===== config.mk =====
export PLATFORM = ihp-sg13g2
export DESIGN_NAME = decode_scan
export DESIGN_NICKNAME = d
export VERILOG_FILES = /design/src/rtl/decode_scan.sv
export SDC_FILE = /design/constraint.sdc
export NUM_CORES = 1
export LEC_CHECK = 0
export BUFFER_PORTS_ARGS = -buffer_cell sg13g2_buf_2
export CAP_MARGIN = 30
export CORE_MARGIN = 17
export CORE_UTILIZATION = 60
export CTS_CLUSTER_DIAMETER = 120
export CTS_CLUSTER_SIZE = 5
export DETAILED_ROUTE_END_ITERATION = 10
export GPL_ROUTABILITY_DRIVEN = 0
export GPL_TIMING_DRIVEN = 1
export PLACE_DENSITY = 0.86
export SETUP_SLACK_MARGIN = 0.15
export SYNTH_ARGS = -nofsm -noshare
export SYNTH_HDL_FRONTEND = slang
export SYNTH_SLANG_ARGS = --single-unit

===== constraint.sdc =====
create_clock -name clk_i -period 2.5 [get_ports clk_i]
set_input_delay 0.25 -clock clk_i [delete_from_list [all_inputs] [get_ports clk_i]]
set_output_delay 0.25 -clock clk_i [all_outputs]
set_load 0.1 [all_outputs]

===== src/rtl/decode_scan.sv =====
// decode_scan: registered N-to-2^N one-hot decoder with an auto-scan mode.
// In direct mode the channel follows sel_i. In scan mode an internal index
// starts at sel_i and advances one channel every DWELL enabled cycles,
// wrapping at OUT_W-1. ACTIVE_LOW inverts the channel output at the port.
//
// Ports:
//   clk_i   system clock, rising edge
//   rst_i   synchronous reset, active-high
//   en_i    enable; 0 blanks out_o and freezes scan state
//   mode_i  0 = direct decode of sel_i, 1 = auto-scan
//   sel_i   channel select (direct) / start channel on scan entry
//   out_o   registered one-hot (one-cold if ACTIVE_LOW) channel output
//   idx_o   registered index of the active channel
//   tick_o  one-cycle pulse: scan index advanced
//   wrap_o  one-cycle pulse: scan index advanced from OUT_W-1 to 0
module decode_scan #(
   parameter int unsigned SEL_W      = 4,
   parameter int unsigned DWELL      = 1000,
   parameter int unsigned ACTIVE_LOW = 0
) (
   input  logic                  clk_i,
   input  logic                  rst_i,
   input  logic                  en_i,
   input  logic                  mode_i,
   input  logic [SEL_W-1:0]      sel_i,
   output logic [(2**SEL_W)-1:0] out_o,
   output logic [SEL_W-1:0]      idx_o,
   output logic                  tick_o,
   output logic                  wrap_o
);

   localparam int unsigned OUT_W = 2**SEL_W;
   localparam int unsigned CNT_W = (DWELL > 1) ? $clog2(DWELL) : 1;
   localparam logic [CNT_W-1:0] CNT_LAST = CNT_W'(DWELL - 1);
   // All-inactive output pattern; also used as the polarity XOR mask.
   localparam logic [OUT_W-1:0] OUT_IDLE = {OUT_W{(ACTIVE_LOW != 0)}};
   localparam logic [SEL_W-1:0] IDX_LAST = SEL_W'(OUT_W - 1);

   logic [SEL_W-1:0] idx_q, idx_d;
   logic [CNT_W-1:0] cnt_q, cnt_d;
   logic             mode_q, mode_d;
   logic [OUT_W-1:0] out_q, out_d;
   logic             tick_q, tick_d;
   logic             wrap_q, wrap_d;

   // Polarity-adjusted one-hot decode of a channel index.
   function automatic logic [OUT_W-1:0] decode(input logic [SEL_W-1:0] i);
      logic [OUT_W-1:0] oh;
      oh = OUT_W'(1) << i;
      return oh ^ OUT_IDLE;
   endfunction

   // Next-state logic; en_i=0 leaves idx/cnt/mode held and output blanked.
   always_comb begin
      idx_d  = idx_q;
      cnt_d  = cnt_q;
      mode_d = mode_q;
      out_d  = OUT_IDLE;
      tick_d = 1'b0;
      wrap_d = 1'b0;
      if (en_i) begin
         if (!mode_i || !mode_q) begin
            // Direct decode, or first scan cycle: load from sel_i.
            idx_d  = sel_i;
            cnt_d  = '0;
            mode_d = mode_i;
            out_d  = decode(sel_i);
         end else if (cnt_q != CNT_LAST) begin
            cnt_d = cnt_q + CNT_W'(1);
            out_d = decode(idx_q);
         end else begin
            // Index width equals log2(OUT_W), so the increment wraps naturally.
            cnt_d  = '0;
            idx_d  = idx_q + SEL_W'(1);
            out_d  = decode(idx_q + SEL_W'(1));
            tick_d = 1'b1;
            wrap_d = (idx_q == IDX_LAST);
         end
      end
   end

   // State and output registers with synchronous reset.
   always_ff @(posedge clk_i) begin
      if (rst_i) begin
         idx_q  <= '0;
         cnt_q  <= '0;
         mode_q <= 1'b0;
         out_q  <= OUT_IDLE;
         tick_q <= 1'b0;
         wrap_q <= 1'b0;
      end else begin
         idx_q  <= idx_d;
         cnt_q  <= cnt_d;
         mode_q <= mode_d;
         out_q  <= out_d;
         tick_q <= tick_d;
         wrap_q <= wrap_d;
      end
   end

   assign out_o  = out_q;
   assign idx_o  = idx_q;
   assign tick_o = tick_q;
   assign wrap_o = wrap_q;

endmodule

# ---- Word-level counts from Yosys, hierarchy flattened
# Index checks and enable logic that the tools add are counted.
# W data, S select, Z words.
dict set report word_totals {
  reg_bits 33
  latch_bits 0
  mem_bits_rw 0
  romBits 0
  out_inout_bits 22
  wordCells 30
  mem_count 0
}
dict set report classes {
  n_addsub 2
  n_mul 0
  div 0
  magnitude_cmp 0
  eq_ne 3
  n_shift 3
  n_mux 7
  bitwise 1
  reduce_logical 8
}
# operator n
set op_table {}
lappend op_table {{$shl A1 B4 Y16 const A} 3}
lappend op_table {{$mux W16} 2}
lappend op_table {{$mux W10} 2}
lappend op_table {{$add A10 B1 Y10 const B} 1}
lappend op_table {{$ne A10 B10 Y1 const B} 1}
lappend op_table {{$mux W4} 2}
lappend op_table {{$add A4 B1 Y4 const B} 1}
lappend op_table {{$eq A4 B4 Y1 const B} 1}
lappend op_table {{$reduce_and A2 Y1} 2}
lappend op_table {{$reduce_or A4 Y1} 1}
lappend op_table {{$reduce_or A3 Y1} 1}
lappend op_table {{$logic_not A1 Y1} 2}
lappend op_table {{$ne A2 B2 Y1 const B} 1}
lappend op_table {{$reduce_or A2 Y1} 1}
lappend op_table {{$logic_or A1 B1 Y1} 1}
lappend op_table {{$mux W1} 1}
lappend op_table {{$not A1 Y1} 1}

# ---- Logic depth before layout (Yosys ltp)
# Gate-level depths: netlist (run 1).
dict set report depth {
  word_depth 4
  depth_mapped 7
  depth_no_buf 5
}

# ---- Least setup slack after synthesis (run 1)
# No wires, ideal clock.
dict set report synth_path {
  path_kind {register to register}
  start {reg idx_q[0], in the netlist idx_o[0]}
  end {reg out_q[5], in the netlist out_o[5]}
  arrival_time_ps 1258
  slack_ps 1100
  stages_incl_launch_ff 6
  period_less_slack_ps 1400
  path_cell_list {dfrbpq_1 -> buf_1 -> and3_1 -> a21oi_1 -> or3_1 -> a221oi_1}
}
dict set report synth_between {
  elab_chain_cells 4
  word_cells_on_any_way 5
  cone_classes {add/sub: 1; shift: 2; mux: 2}
}
# element line_no
set synth_lines {}
lappend synth_lines {{start: declaration} 39} ;# logic [SEL_W-1:0] idx_q, idx_d;
lappend synth_lines {{start signal: assignment} 92} ;# idx_q <= idx_d;
lappend synth_lines {{$add A4 B1 Y4} 75} ;# out_d = decode(idx_q + SEL_W'(1));
lappend synth_lines {{$shl A1 B4 Y16} 49} ;# oh = OUT_W'(1) << i;
lappend synth_lines {{$mux W16 *} 68} ;# end else if (cnt_q != CNT_LAST) begin
lappend synth_lines {{$mux W16 *} 62} ;# if (!mode_i || !mode_q) begin
lappend synth_lines {{end signal: assignment} 95} ;# out_q <= out_d;
lappend synth_lines {{end: declaration} 42} ;# logic [OUT_W-1:0] out_q, out_d;
# Every way passes the cells marked *; elsewhere a longest branch is shown, timed or not.
# A chain may end at the register's enable or synchronous reset.

# ---- Final worst setup path (run 1)
dict set report layout_path {
  start {reg cnt_q[0]}
  end {reg out_q[15], in the netlist out_o[15]}
}
dict set report layout_between {
  elab_chain_cells 3
}
# element line_no
set layout_lines {}
lappend layout_lines {{start: declaration} 40} ;# logic [CNT_W-1:0] cnt_q, cnt_d;
lappend layout_lines {{start signal: assignment} 93} ;# cnt_q <= cnt_d;
lappend layout_lines {{$ne A10 B10 Y1} 68}
lappend layout_lines {{$mux W16} 68}
lappend layout_lines {{$mux W16} 62}
# No other way between the ends.

==> flow_metrics.env, run 1 <==
export IMPL_rsz0062_at_grt="false"
export IMPL_power_density_mw_per_mm2=286.0
export IMPL_cp_max_fo=8
export IMPL_min_period_over_period_pct=63.26
export IMPL_final_hold_viol_count=0
export IMPL_fp_dieW_um=106.5
export IMPL_route_detailed_drc=0
export IMPL_grt_antenna_before_repair=0
export IMPL_worstSetupEndpointType="register"
export IMPL_final_cells=268
export IMPL_wirelength_um=5207
export IMPL_synth_seq_cells=33
export IMPL_power_leakage_nw=85.19
export IMPL_n_antenna_cell=0
export IMPL_avgRoutedWirePerCell_um=19.43
export IMPL_cts_buffer_depth=2
export IMPL_cp_data_arrival_time_ns=1.68
export IMPL_dp_hpwl_um=4016
export IMPL_core_mm2=0.004899
export IMPL_fmax_mhz=632.3
export IMPL_rr_startpoint="cnt_q[0]"
export IMPL_worstHoldStart="rst_i"
export IMPL_area_delta_synth_final_pct=20.25
export IMPL_die_h_um=106.5
export IMPL_synth_top_cell_by_area="dfrbpq_1"
export IMPL_cts_resized_gates=0
export IMPL_cts_buffers=9
export IMPL_grt_overflow_total=0
export IMPL_cts_setup_buffers=0
export IMPL_final_nets=271
export IMPL_cp_required_ns=2.60
export IMPL_tightest_slew_ns=0.2874
export IMPL_synthCells=191
export IMPL_grtUsagemetal2_pct=19.38
export IMPL_grt_busiest_layer="Metal2"
export IMPL_drt_iter0_drc=118
export IMPL_grt_pass1_wl_um=8611
export IMPL_io_buffers=29
export IMPL_synthesis_area_mm2=0.003153
export IMPL_dp_cells=252
export IMPL_max_cap_viol_count=0
export IMPL_clkTransAtPathRegs_ns=0.05
export IMPL_antenna_left=0
export IMPL_placed_area_mm2=0.003623
export IMPL_grt_max_degree=9
export IMPL_vias=1526
export IMPL_grt_pass1_vias=1463
export IMPL_cp_startpoint="cnt_q[0]"
export IMPL_crit_type="register to register"
export IMPL_clock_sinks=33
export IMPL_grtUsagemetal3_pct=9.130
export IMPL_avgSynthCellArea_um2=16.51
export IMPL_initial_core_util_pct=64.37
export IMPL_yosys_warnings=1
export IMPL_maxSlewHeadroom_pct=88.54
export IMPL_dr_pass1_iters=4
export IMPL_setup_viol=0
export IMPL_synth_cell_types=28
export IMPL_hp_class="input port to register"
export IMPL_drv_fanout=0
export IMPL_io_pins=30
export IMPL_grt_total_usage_pct=6.906
export IMPL_final_cell_mix="dfrbpq_1, tiehi, buf_2"
export IMPL_cts_max_level=3
export IMPL_ir_drop_mv=1.914
export IMPL_use_metal4_pct=0.4737
export IMPL_clock_tree_root_cell="buf_4"
export IMPL_status="complete, no violations"
export IMPL_yosysTopAreaCellShare_pct=51.27
export IMPL_die_area_mm2=0.01134
export IMPL_netlist_top_cells_area="dfrbpq_1, nor2_1, o21ai_1"
export IMPL_rows=18
export IMPL_drive_gt1_share_pct=14.93
export IMPL_nWellTaps=0
export IMPL_fin_crit_ns=1.582
export IMPL_synth_seq_area_share_pct=51.27
export IMPL_cts_hold_buffers=0
export IMPL_fin_area_mm2=0.003792
export IMPL_viasPerCell=5.694
export IMPL_drv_slew=0
export IMPL_clock_skew_ns=0.01237
export IMPL_clock_latency_ns=0.23
export IMPL_cts_tree="built"
export IMPL_start_kind="register"
export IMPL_fin_tns_setup_ns=0
export IMPL_synthFlopType="dfrbpq_1"
export IMPL_final_util_pct=77.41
[power by group]
part	total, mW	switching [mW]	internal [mW]
Combinational	0.0826	0.0618	0.0207
Clock	0.274	0.134	0.140
Sequential	0.728	0.00497	0.723
Total	1.08	0.201	0.884
[metal layers]
metal | vias up | routed length (um) | part of all wire (%)
Metal1 | 815 | - | -
Metal3 | 58 | 2009 | 39
Metal2 | 653 | 2949 | 57
Metal4 | 0 | 249 | 4.8
Metal5 | - | 0 | 0
[worst paths after layout]
check / to / slack (ns) / cells after the start
setup reg to reg: out_o[15] / 0.92 / 5
setup / recovery: out_o[15] / 0.92 / 5
hold / removal: idx_o[2] / 0.18 / 2
hold reg to reg: mode_q / 0.33 / 2
[cells by family (layout without fill, tap and decap cells)]
kind of cell	count (synthesis)	count (layout)	synth area share [%]
DFF	33	33	51.27
other	1	33	0.2302
and+or+nand+nor	92	92	27.27
AOI/OAI and AO/OA	41	41	13.75
buffers and inverters	17	62	4.258
xor gates and xnor gates	7	7	3.222
[metrics by stage]
step	hold WS, ns	total power, mW	setup WS (ns)
after global routing	0.1594	1.124	0.7910
after floorplan	0.2927	0.7995	1.100
after global placement	0.3056	0.8168	1.063
after CTS	0.1711	1.093	0.9548
after detailed placement	0.3183	0.8177	0.9678
final	0.1821	1.085	0.9185
[critical path: stages (launching register included)]
cell	delay, ns
dfrbpq_1	0.25
nand3_1	0.29
nor4_2	0.33
xnor2_1	0.17
a21oi_1	0.23
and4_1	0.19
[cells in the mapped netlist, types with 2 or more instances]
cell type  instances
or3_1              2
nor2_1            22
a21o_1             2
inv_1              8
and2_1             3
dfrbpq_1          33
xor2_1             3
o21ai_1           15
a22oi_1            3
and4_1             6
nand2b_1          10
and3_1             8
xnor2_1            4
or2_1              3
a21oi_1           12
a221oi_1           8
nand3_1            7
nor3_1             5
nand4_1            6
nand2_1           18
buf_1              6
[registers in the layout (all words and copies together), names as in the netlist]
register and flops:
cnt_q 10, mode_q 1, out_o 16, tick_o 1
wrap_o 1, idx_o 4
[final cells by class]
cell class | instances | area [um^2]
fillers | 225 | 1107
clock buffers | 9 | 130.6
tie cells | 33 | 239.5
multi-input cells | 140 | 1395
flip-flops and latches | 33 | 1617
inverters | 8 | 43.55
repair buffers | 38 | 328.4
clock inverters | 7 | 38.10
(Power assumes the default switching activity.)
==> inputs of run 2 (changes only) <==
ABC_AREA = 1   (was default)
CORE_UTILIZATION = 50   (was 60)
PLACE_DENSITY = 0.77   (was 0.86)
clock period = 1.38 ns   (was 2.5 ns; I/O delays follow)
==> run 2 against run 1 <==
  * Total power is 83% higher
  * Worst setup slack got worse by 0.67 ns
  * Sequential share of layout area rose by 2.2 points
  * Die area is 7.3% higher
  * Highest routed layer unchanged
  * Maximum frequency up 40%
  * Critical path type unchanged
  * Cell count is 1.9% higher
  * Clock power is 79% higher
  * Largest power group unchanged
  * Via count fell by 13%
==> flow_metrics.env, run 2 <==
export IMPL_final_cell_mix="nor2_1, tiehi, buf_2"
export IMPL_area_delta_synth_final_pct=24.55
export IMPL_min_period_over_period_pct=81.64
export IMPL_yosysMostFrequentCell="nor2_1"
export IMPL_ir_drop_mv=3.049
export IMPL_fin_crit_ns=1.127
export IMPL_dp_hpwl_um=3650
export IMPL_cts_buffer_depth=2
export IMPL_cp_required_ns=1.48
export IMPL_dr_pass1_iters=4
export IMPL_synthTopCellsByCount="nor2_1, dfrbpq_1, nand2_1"
export IMPL_clock_tree_root_cell="buf_4"
export IMPL_grt_total_usage_pct=5.963
export IMPL_core_mm2=0.005447
export IMPL_power_mw=1.984
export IMPL_avgRoutedWirePerCell_um=17.68
export IMPL_wirelength_um=4828
export IMPL_crit_top_cell="nand3_1"
export IMPL_final_cells=273
export IMPL_max_cap_viol_count=0
export IMPL_drv_slew=0
export IMPL_layout_commonest_cell="nor2_1"
export IMPL_yosysTopAreaCellShare_pct=55.51
export IMPL_rsz0062_at_grt="true"
export IMPL_clock_sinks=33
export IMPL_tightest_slew_ns=0.2179
export IMPL_cp_max_fo=7
export IMPL_grt_pass1_wl_um=7768
export IMPL_crit_chain="nand2_2 -> nor2b_2 -> nand3_1 -> buf_4 -> nand3_1 -> inv_1 -> nor2_2 -> nand3_1 -> nor2_1"
export IMPL_synth_top_cell_by_area="dfrbpq_1"
export IMPL_fin_tns_setup_ns=0
export IMPL_hp_class="input port to register"
export IMPL_slowest_stage="dfrbpq_2"
export IMPL_fp_dieW_um=110.3
export IMPL_die_area_mm2=0.01217
export IMPL_cts_hold_buffers=0
export IMPL_io_buffers=29
export IMPL_largest_reg_flops=16
export IMPL_route_detailed_drc=0
export IMPL_drv_fanout=0
export IMPL_cts_tree="built"
export IMPL_drive_gt1_share_pct=22.71
export IMPL_grt_antenna_before_repair=0
export IMPL_vias=1320
export IMPL_fmax_mhz=887.7
export IMPL_clock_skew_ns=0.004822
export IMPL_initial_core_util_pct=53.46
export IMPL_r2r_setup_slack_ns=0.25
export IMPL_grt_max_degree=9
export IMPL_synth_seq_area_share_pct=55.51
export IMPL_power_leakage_nw=125.0
export IMPL_maxSlewHeadroom_pct=91.31
export IMPL_slowest_delay_ns=0.20
export IMPL_grt_overflow_total=0
export IMPL_drt_iter0_drc=67
export IMPL_worstSetupEndpointType="register"
export IMPL_clock_latency_ns=0.23
export IMPL_io_pins=30
export IMPL_cp_top_family="simple AND/OR/NAND/NOR gates"
export IMPL_power_density_mw_per_mm2=546.9
export IMPL_final_hold_viol_count=0
export IMPL_cp_data_arrival_time_ns=1.22
export IMPL_die_h_um=110.3
export IMPL_crit_buf_inv=2
export IMPL_clkTransAtPathRegs_ns=0.04
export IMPL_grt_pass1_vias=1351
export IMPL_final_nets=276
export IMPL_rows=19
export IMPL_n_antenna_cell=0
export IMPL_nWellTaps=0
export IMPL_dp_cells=246
export IMPL_synthesis_area_mm2=0.002912
export IMPL_synthCells=186
export IMPL_viasPerCell=4.835
export IMPL_status="complete, no violations"
export IMPL_antenna_left=0
export IMPL_start_kind="register"
export IMPL_netlist_top_cells_area="dfrbpq_1, nor2_1, nand2_1"
export IMPL_synth_seq_cells=33
export IMPL_cts_max_level=3
export IMPL_yosys_warnings=1
export IMPL_cts_buffers=9
export IMPL_crit_type="register to register"
export IMPL_synth_cell_types=23
export IMPL_setup_viol=0
export IMPL_synthFlopType="dfrbpq_1"
export IMPL_avgSynthCellArea_um2=15.66
[run 2: per-layer routing]
metal | wire (um) | vias up | global-route usage [%]
Metal2 | 2676 | 553 | 15.73
Metal5 | 0 | - | 0
Metal1 | - | 754 | -
Metal4 | 56 | 0 | 0
Metal3 | 2095 | 13 | 8.986
[run 2: cell families (layout without fill, tap and decap cells)]
logic type / Yosys count / count (layout) / share of synthesized area [%]
xor gates and xnor gates: 2 / 2 / 0.9969
and+or+nand+nor: 111 / 111 / 31.71
DFF: 33 / 33 / 55.51
buffers and inverters: 22 / 77 / 6.044
AOI/OAI and AO/OA: 17 / 17 / 5.483
other: 1 / 33 / 0.2492
[run 2: worst reg2reg max path, stage delays in order, from the launching register on]
cell	delay (ns)
dfrbpq_2	0.20
nand2_2	0.06
nor2b_2	0.12
nand3_1	0.12
buf_4	0.11
nand3_1	0.05
inv_1	0.05
nor2_2	0.09
nand3_1	0.13
nor2_1	0.08
[run 2: repair_timing]
action                                  CTS  global route
setup buffers                             1            10
resized for setup                         0             6
endpoints found under the setup margin   11            22
pin swaps                                 1             7
[run 2: power by group]
group	internal [mW]	total, mW	switching [mW]
Clock	0.254	0.491	0.237
Combinational	0.0407	0.163	0.122
Sequential	1.32	1.33	0.0114
[run 2: layout make-up]
type                    count  area [um^2]
multi-input cells         130         1116
tie cells                  33        239.5
inverters                  18        99.79
fillers                   296         1820
clock buffers               9        130.6
repair buffers             43        375.6
flip-flops and latches     33         1628
clock inverters             7        38.10
[run 2: through the flow]
step           util (%)  hold WS [ns]  area (um^2)  setup WS [ns]
6_report          66.59       0.09596         3627         0.2534
5_1_grt           66.59       0.07067         3627         0.1110
4_1_cts           65.02       0.08657         3542         0.2212
3_5_place_dp      61.66        0.2819         3358         0.1356
3_3_place_gp      61.66        0.2846         3358         0.1918
2_1_floorplan         -        0.2417         3150         0.2342
[run 2: worst paths after layout]
| check | start | endpoint | cells after the start |
|---|---|---|---|
| worst max-delay path | cnt_q[0] | out_o[10] | 9 |
| worst min-delay path | mode_i | mode_q | 3 |
| worst max register to register | cnt_q[0] | out_o[10] | 9 |
| worst min register to register | cnt_q[2] | cnt_q[2] | 2 |
==> inputs of run 3 (changes only) <==
clock period = 0.95 ns   (was 1.38 ns; I/O delays follow)
==> run 3 against run 2 <==
  * Clock skew about the same
  * Maximum frequency up 0.12%
  * First-iteration DRC count down 36%
  * Worst hold slack worse by 0.043 ns
  * Routed wire length up 20%
  * Critical path depth up 1
  * Flip-flop and latch count unchanged
  * Final area up 20%
  * Critical endpoint is now out_o[13]
  * Largest cell class unchanged
  * The flow now finishes with violations (negative setup slack)
  * Clock power up 46%
  * Via count up 20%
  * Sequential power up 45%
  * Worst setup slack worse by 0.43 ns
==> flow_metrics.env, run 3 (synthesized netlist as in run 2, its figures left out) <==
export IMPL_grt_pass1_wl_um=9266
export IMPL_initial_core_util_pct=53.46
export IMPL_fin_ws_ns=-0.1752
export IMPL_avgRoutedWirePerCell_um=17.58
export IMPL_grt_total_usage_pct=7.047
export IMPL_r2r_setup_slack_ns=-0.18
export IMPL_cts_buffers=9
export IMPL_tightest_slew_ns=0.2180
export IMPL_crit_top_cell="nand2_2"
export IMPL_grt_overflow_total=0
export IMPL_grt_pass1_vias=1565
export IMPL_die_h_um=110.3
export IMPL_violations="negative setup slack"
export IMPL_drv_fanout=0
export IMPL_final_nets=332
export IMPL_slowest_delay_ns=0.19
export IMPL_cts_buffer_depth=2
export IMPL_final_hold_viol_count=0
export IMPL_switchingPower_mw=0.5724
export IMPL_seqPwrFrac_pct=65.0
export IMPL_p_int_mw=2.397
export IMPL_fin_crit_ns=1.125
export IMPL_start_kind="register"
export IMPL_maxSlewHeadroom_pct=91.30
export IMPL_drive_gt1_share_pct=38.30
export IMPL_power_leakage_nw=96.09
export IMPL_wirelength_um=5785
export IMPL_rsz0062_at_grt="true"
export IMPL_hp_class="input port to register"
export IMPL_antenna_left=0
export IMPL_io_buffers=29
export IMPL_die_area_mm2=0.01217
export IMPL_viasPerCell=4.812
export IMPL_p_comb_share_pct=10.8
export IMPL_clkTransAtPathRegs_ns=0.04
export IMPL_cp_required_ns=1.04
export IMPL_grt_antenna_before_repair=0
export IMPL_drv_slew=0
export IMPL_dp_cells=293
export IMPL_largest_reg_flops=16
export IMPL_layout_commonest_cell="buf_1"
export IMPL_worstSetupEndpointType="register"
export IMPL_dp_hpwl_um=4007
export IMPL_final_cell_mix="buf_1, buf_2, tiehi"
export IMPL_core_mm2=0.005447
export IMPL_power_density_mw_per_mm2=679.9
export IMPL_area_delta_synth_final_pct=49.97
export IMPL_cp_data_arrival_time_ns=1.22
export IMPL_grt_max_degree=9
export IMPL_slowest_stage="dfrbpq_2"
export IMPL_p_clk_share_pct=24.1
export IMPL_dr_pass1_iters=4
export IMPL_cp_max_fo=6
export IMPL_fp_dieW_um=110.3
export IMPL_rows=19
export IMPL_cts_tree="built"
export IMPL_route_detailed_drc=0
export IMPL_cts_max_level=3
export IMPL_vias=1583
export IMPL_fmax_mhz=888.7
export IMPL_crit_type="register to register"
export IMPL_io_pins=30
export IMPL_n_antenna_cell=0
export IMPL_setup_viol=26
export IMPL_clock_tree_root_cell="buf_4"
export IMPL_nWellTaps=0
export IMPL_status="finished with violations"
export IMPL_sw_frac_of_total_pct=19.28
export IMPL_drt_iter0_drc=43
export IMPL_crit_chain="nand2_2 -> nor2b_2 -> nand3_1 -> buf_4 -> nand3_1 -> nand2_2 -> buf_2 -> nor2_2 -> nand2_2 -> nor2_1"
export IMPL_clock_skew_ns=0.005078
export IMPL_max_cap_viol_count=0
export IMPL_whs_ns=0.05319
export IMPL_clock_latency_ns=0.22
export IMPL_final_cells=329
export IMPL_clock_sinks=33
export IMPL_min_period_over_period_pct=118.4
export IMPL_ir_drop_mv=6.831
==> run 3: cell types whose count changed in the layout (fill, tap and decap cells not counted), sizes merged <==
cell and change:
buf +56
==> run 3: path summary, 6_finish.rpt <==
check	from	to	cells after the start
min	mode_i	mode_q	3
max reg2reg	cnt_q[1]	out_o[13]	10
max	cnt_q[1]	out_o[13]	10
min reg2reg	cnt_q[2]	cnt_q[2]	3
==> run 3: critical path, delay by kind of cell (launching register included) <==
| kind | cells | cell delay, ns |
|---|---|---|
| and+or+nand+nor | 8 | 0.59 |
| buffers and inverters | 2 | 0.21 |
| DFF | 1 | 0.19 |
==> run 3: layer usage <==
layer | track usage (%) | up-vias | wire length [um]
Metal1 | - | 868 | -
Metal2 | 18.53 | 685 | 3215
Metal3 | 10.67 | 30 | 2415
Metal4 | 0 | 0 | 154
Metal5 | 0 | - | 0
==> run 3: power by group through the flow <==
stage               Sequential, mW  Clock, mW  Combinational [mW]
detailed placement            1.95          0               0.266
floorplan                     2.03          0               0.115
finish                        1.93      0.716               0.322
CTS                           1.93      0.747               0.294
global route                  1.93      0.810               0.347
global placement              1.95          0               0.264
==> run 3: layout make-up <==
cell class                 count  area, um^2
sequential                    33        1637
multi-input combinational    130        1297
fill                         229        1080
timing repair buffer          99       912.6
tie                           33       239.5
clock buffer                   9       130.6
inverter                      18       112.5
clock inverter                 7       38.10
==> run 3: through the flow <==
stage	utilization, %	area, um^2	power (mW)	setup slack (ns)	setup TNS (ns)
6_report	80.18	4367	2.969	-0.1752	-3.319
5_1_grt	80.18	4367	3.087	-0.2670	-5.758
4_1_cts	77.15	4202	2.969	-0.1451	-2.039
3_5_place_dp	69.65	3794	2.216	-0.2013	-2.666
3_3_place_gp	69.65	3794	2.214	-0.1707	-2.196
2_1_floorplan	-	3193	2.142	-0.1022	-1.516
==> run 3: timing repair <==
action                     4_1_cts  5_1_grt
setup buffers                   12        8
resized for setup               37       26
pin swaps                       20       31
hold buffers                     0        0
setup endpoints to repair       31       35
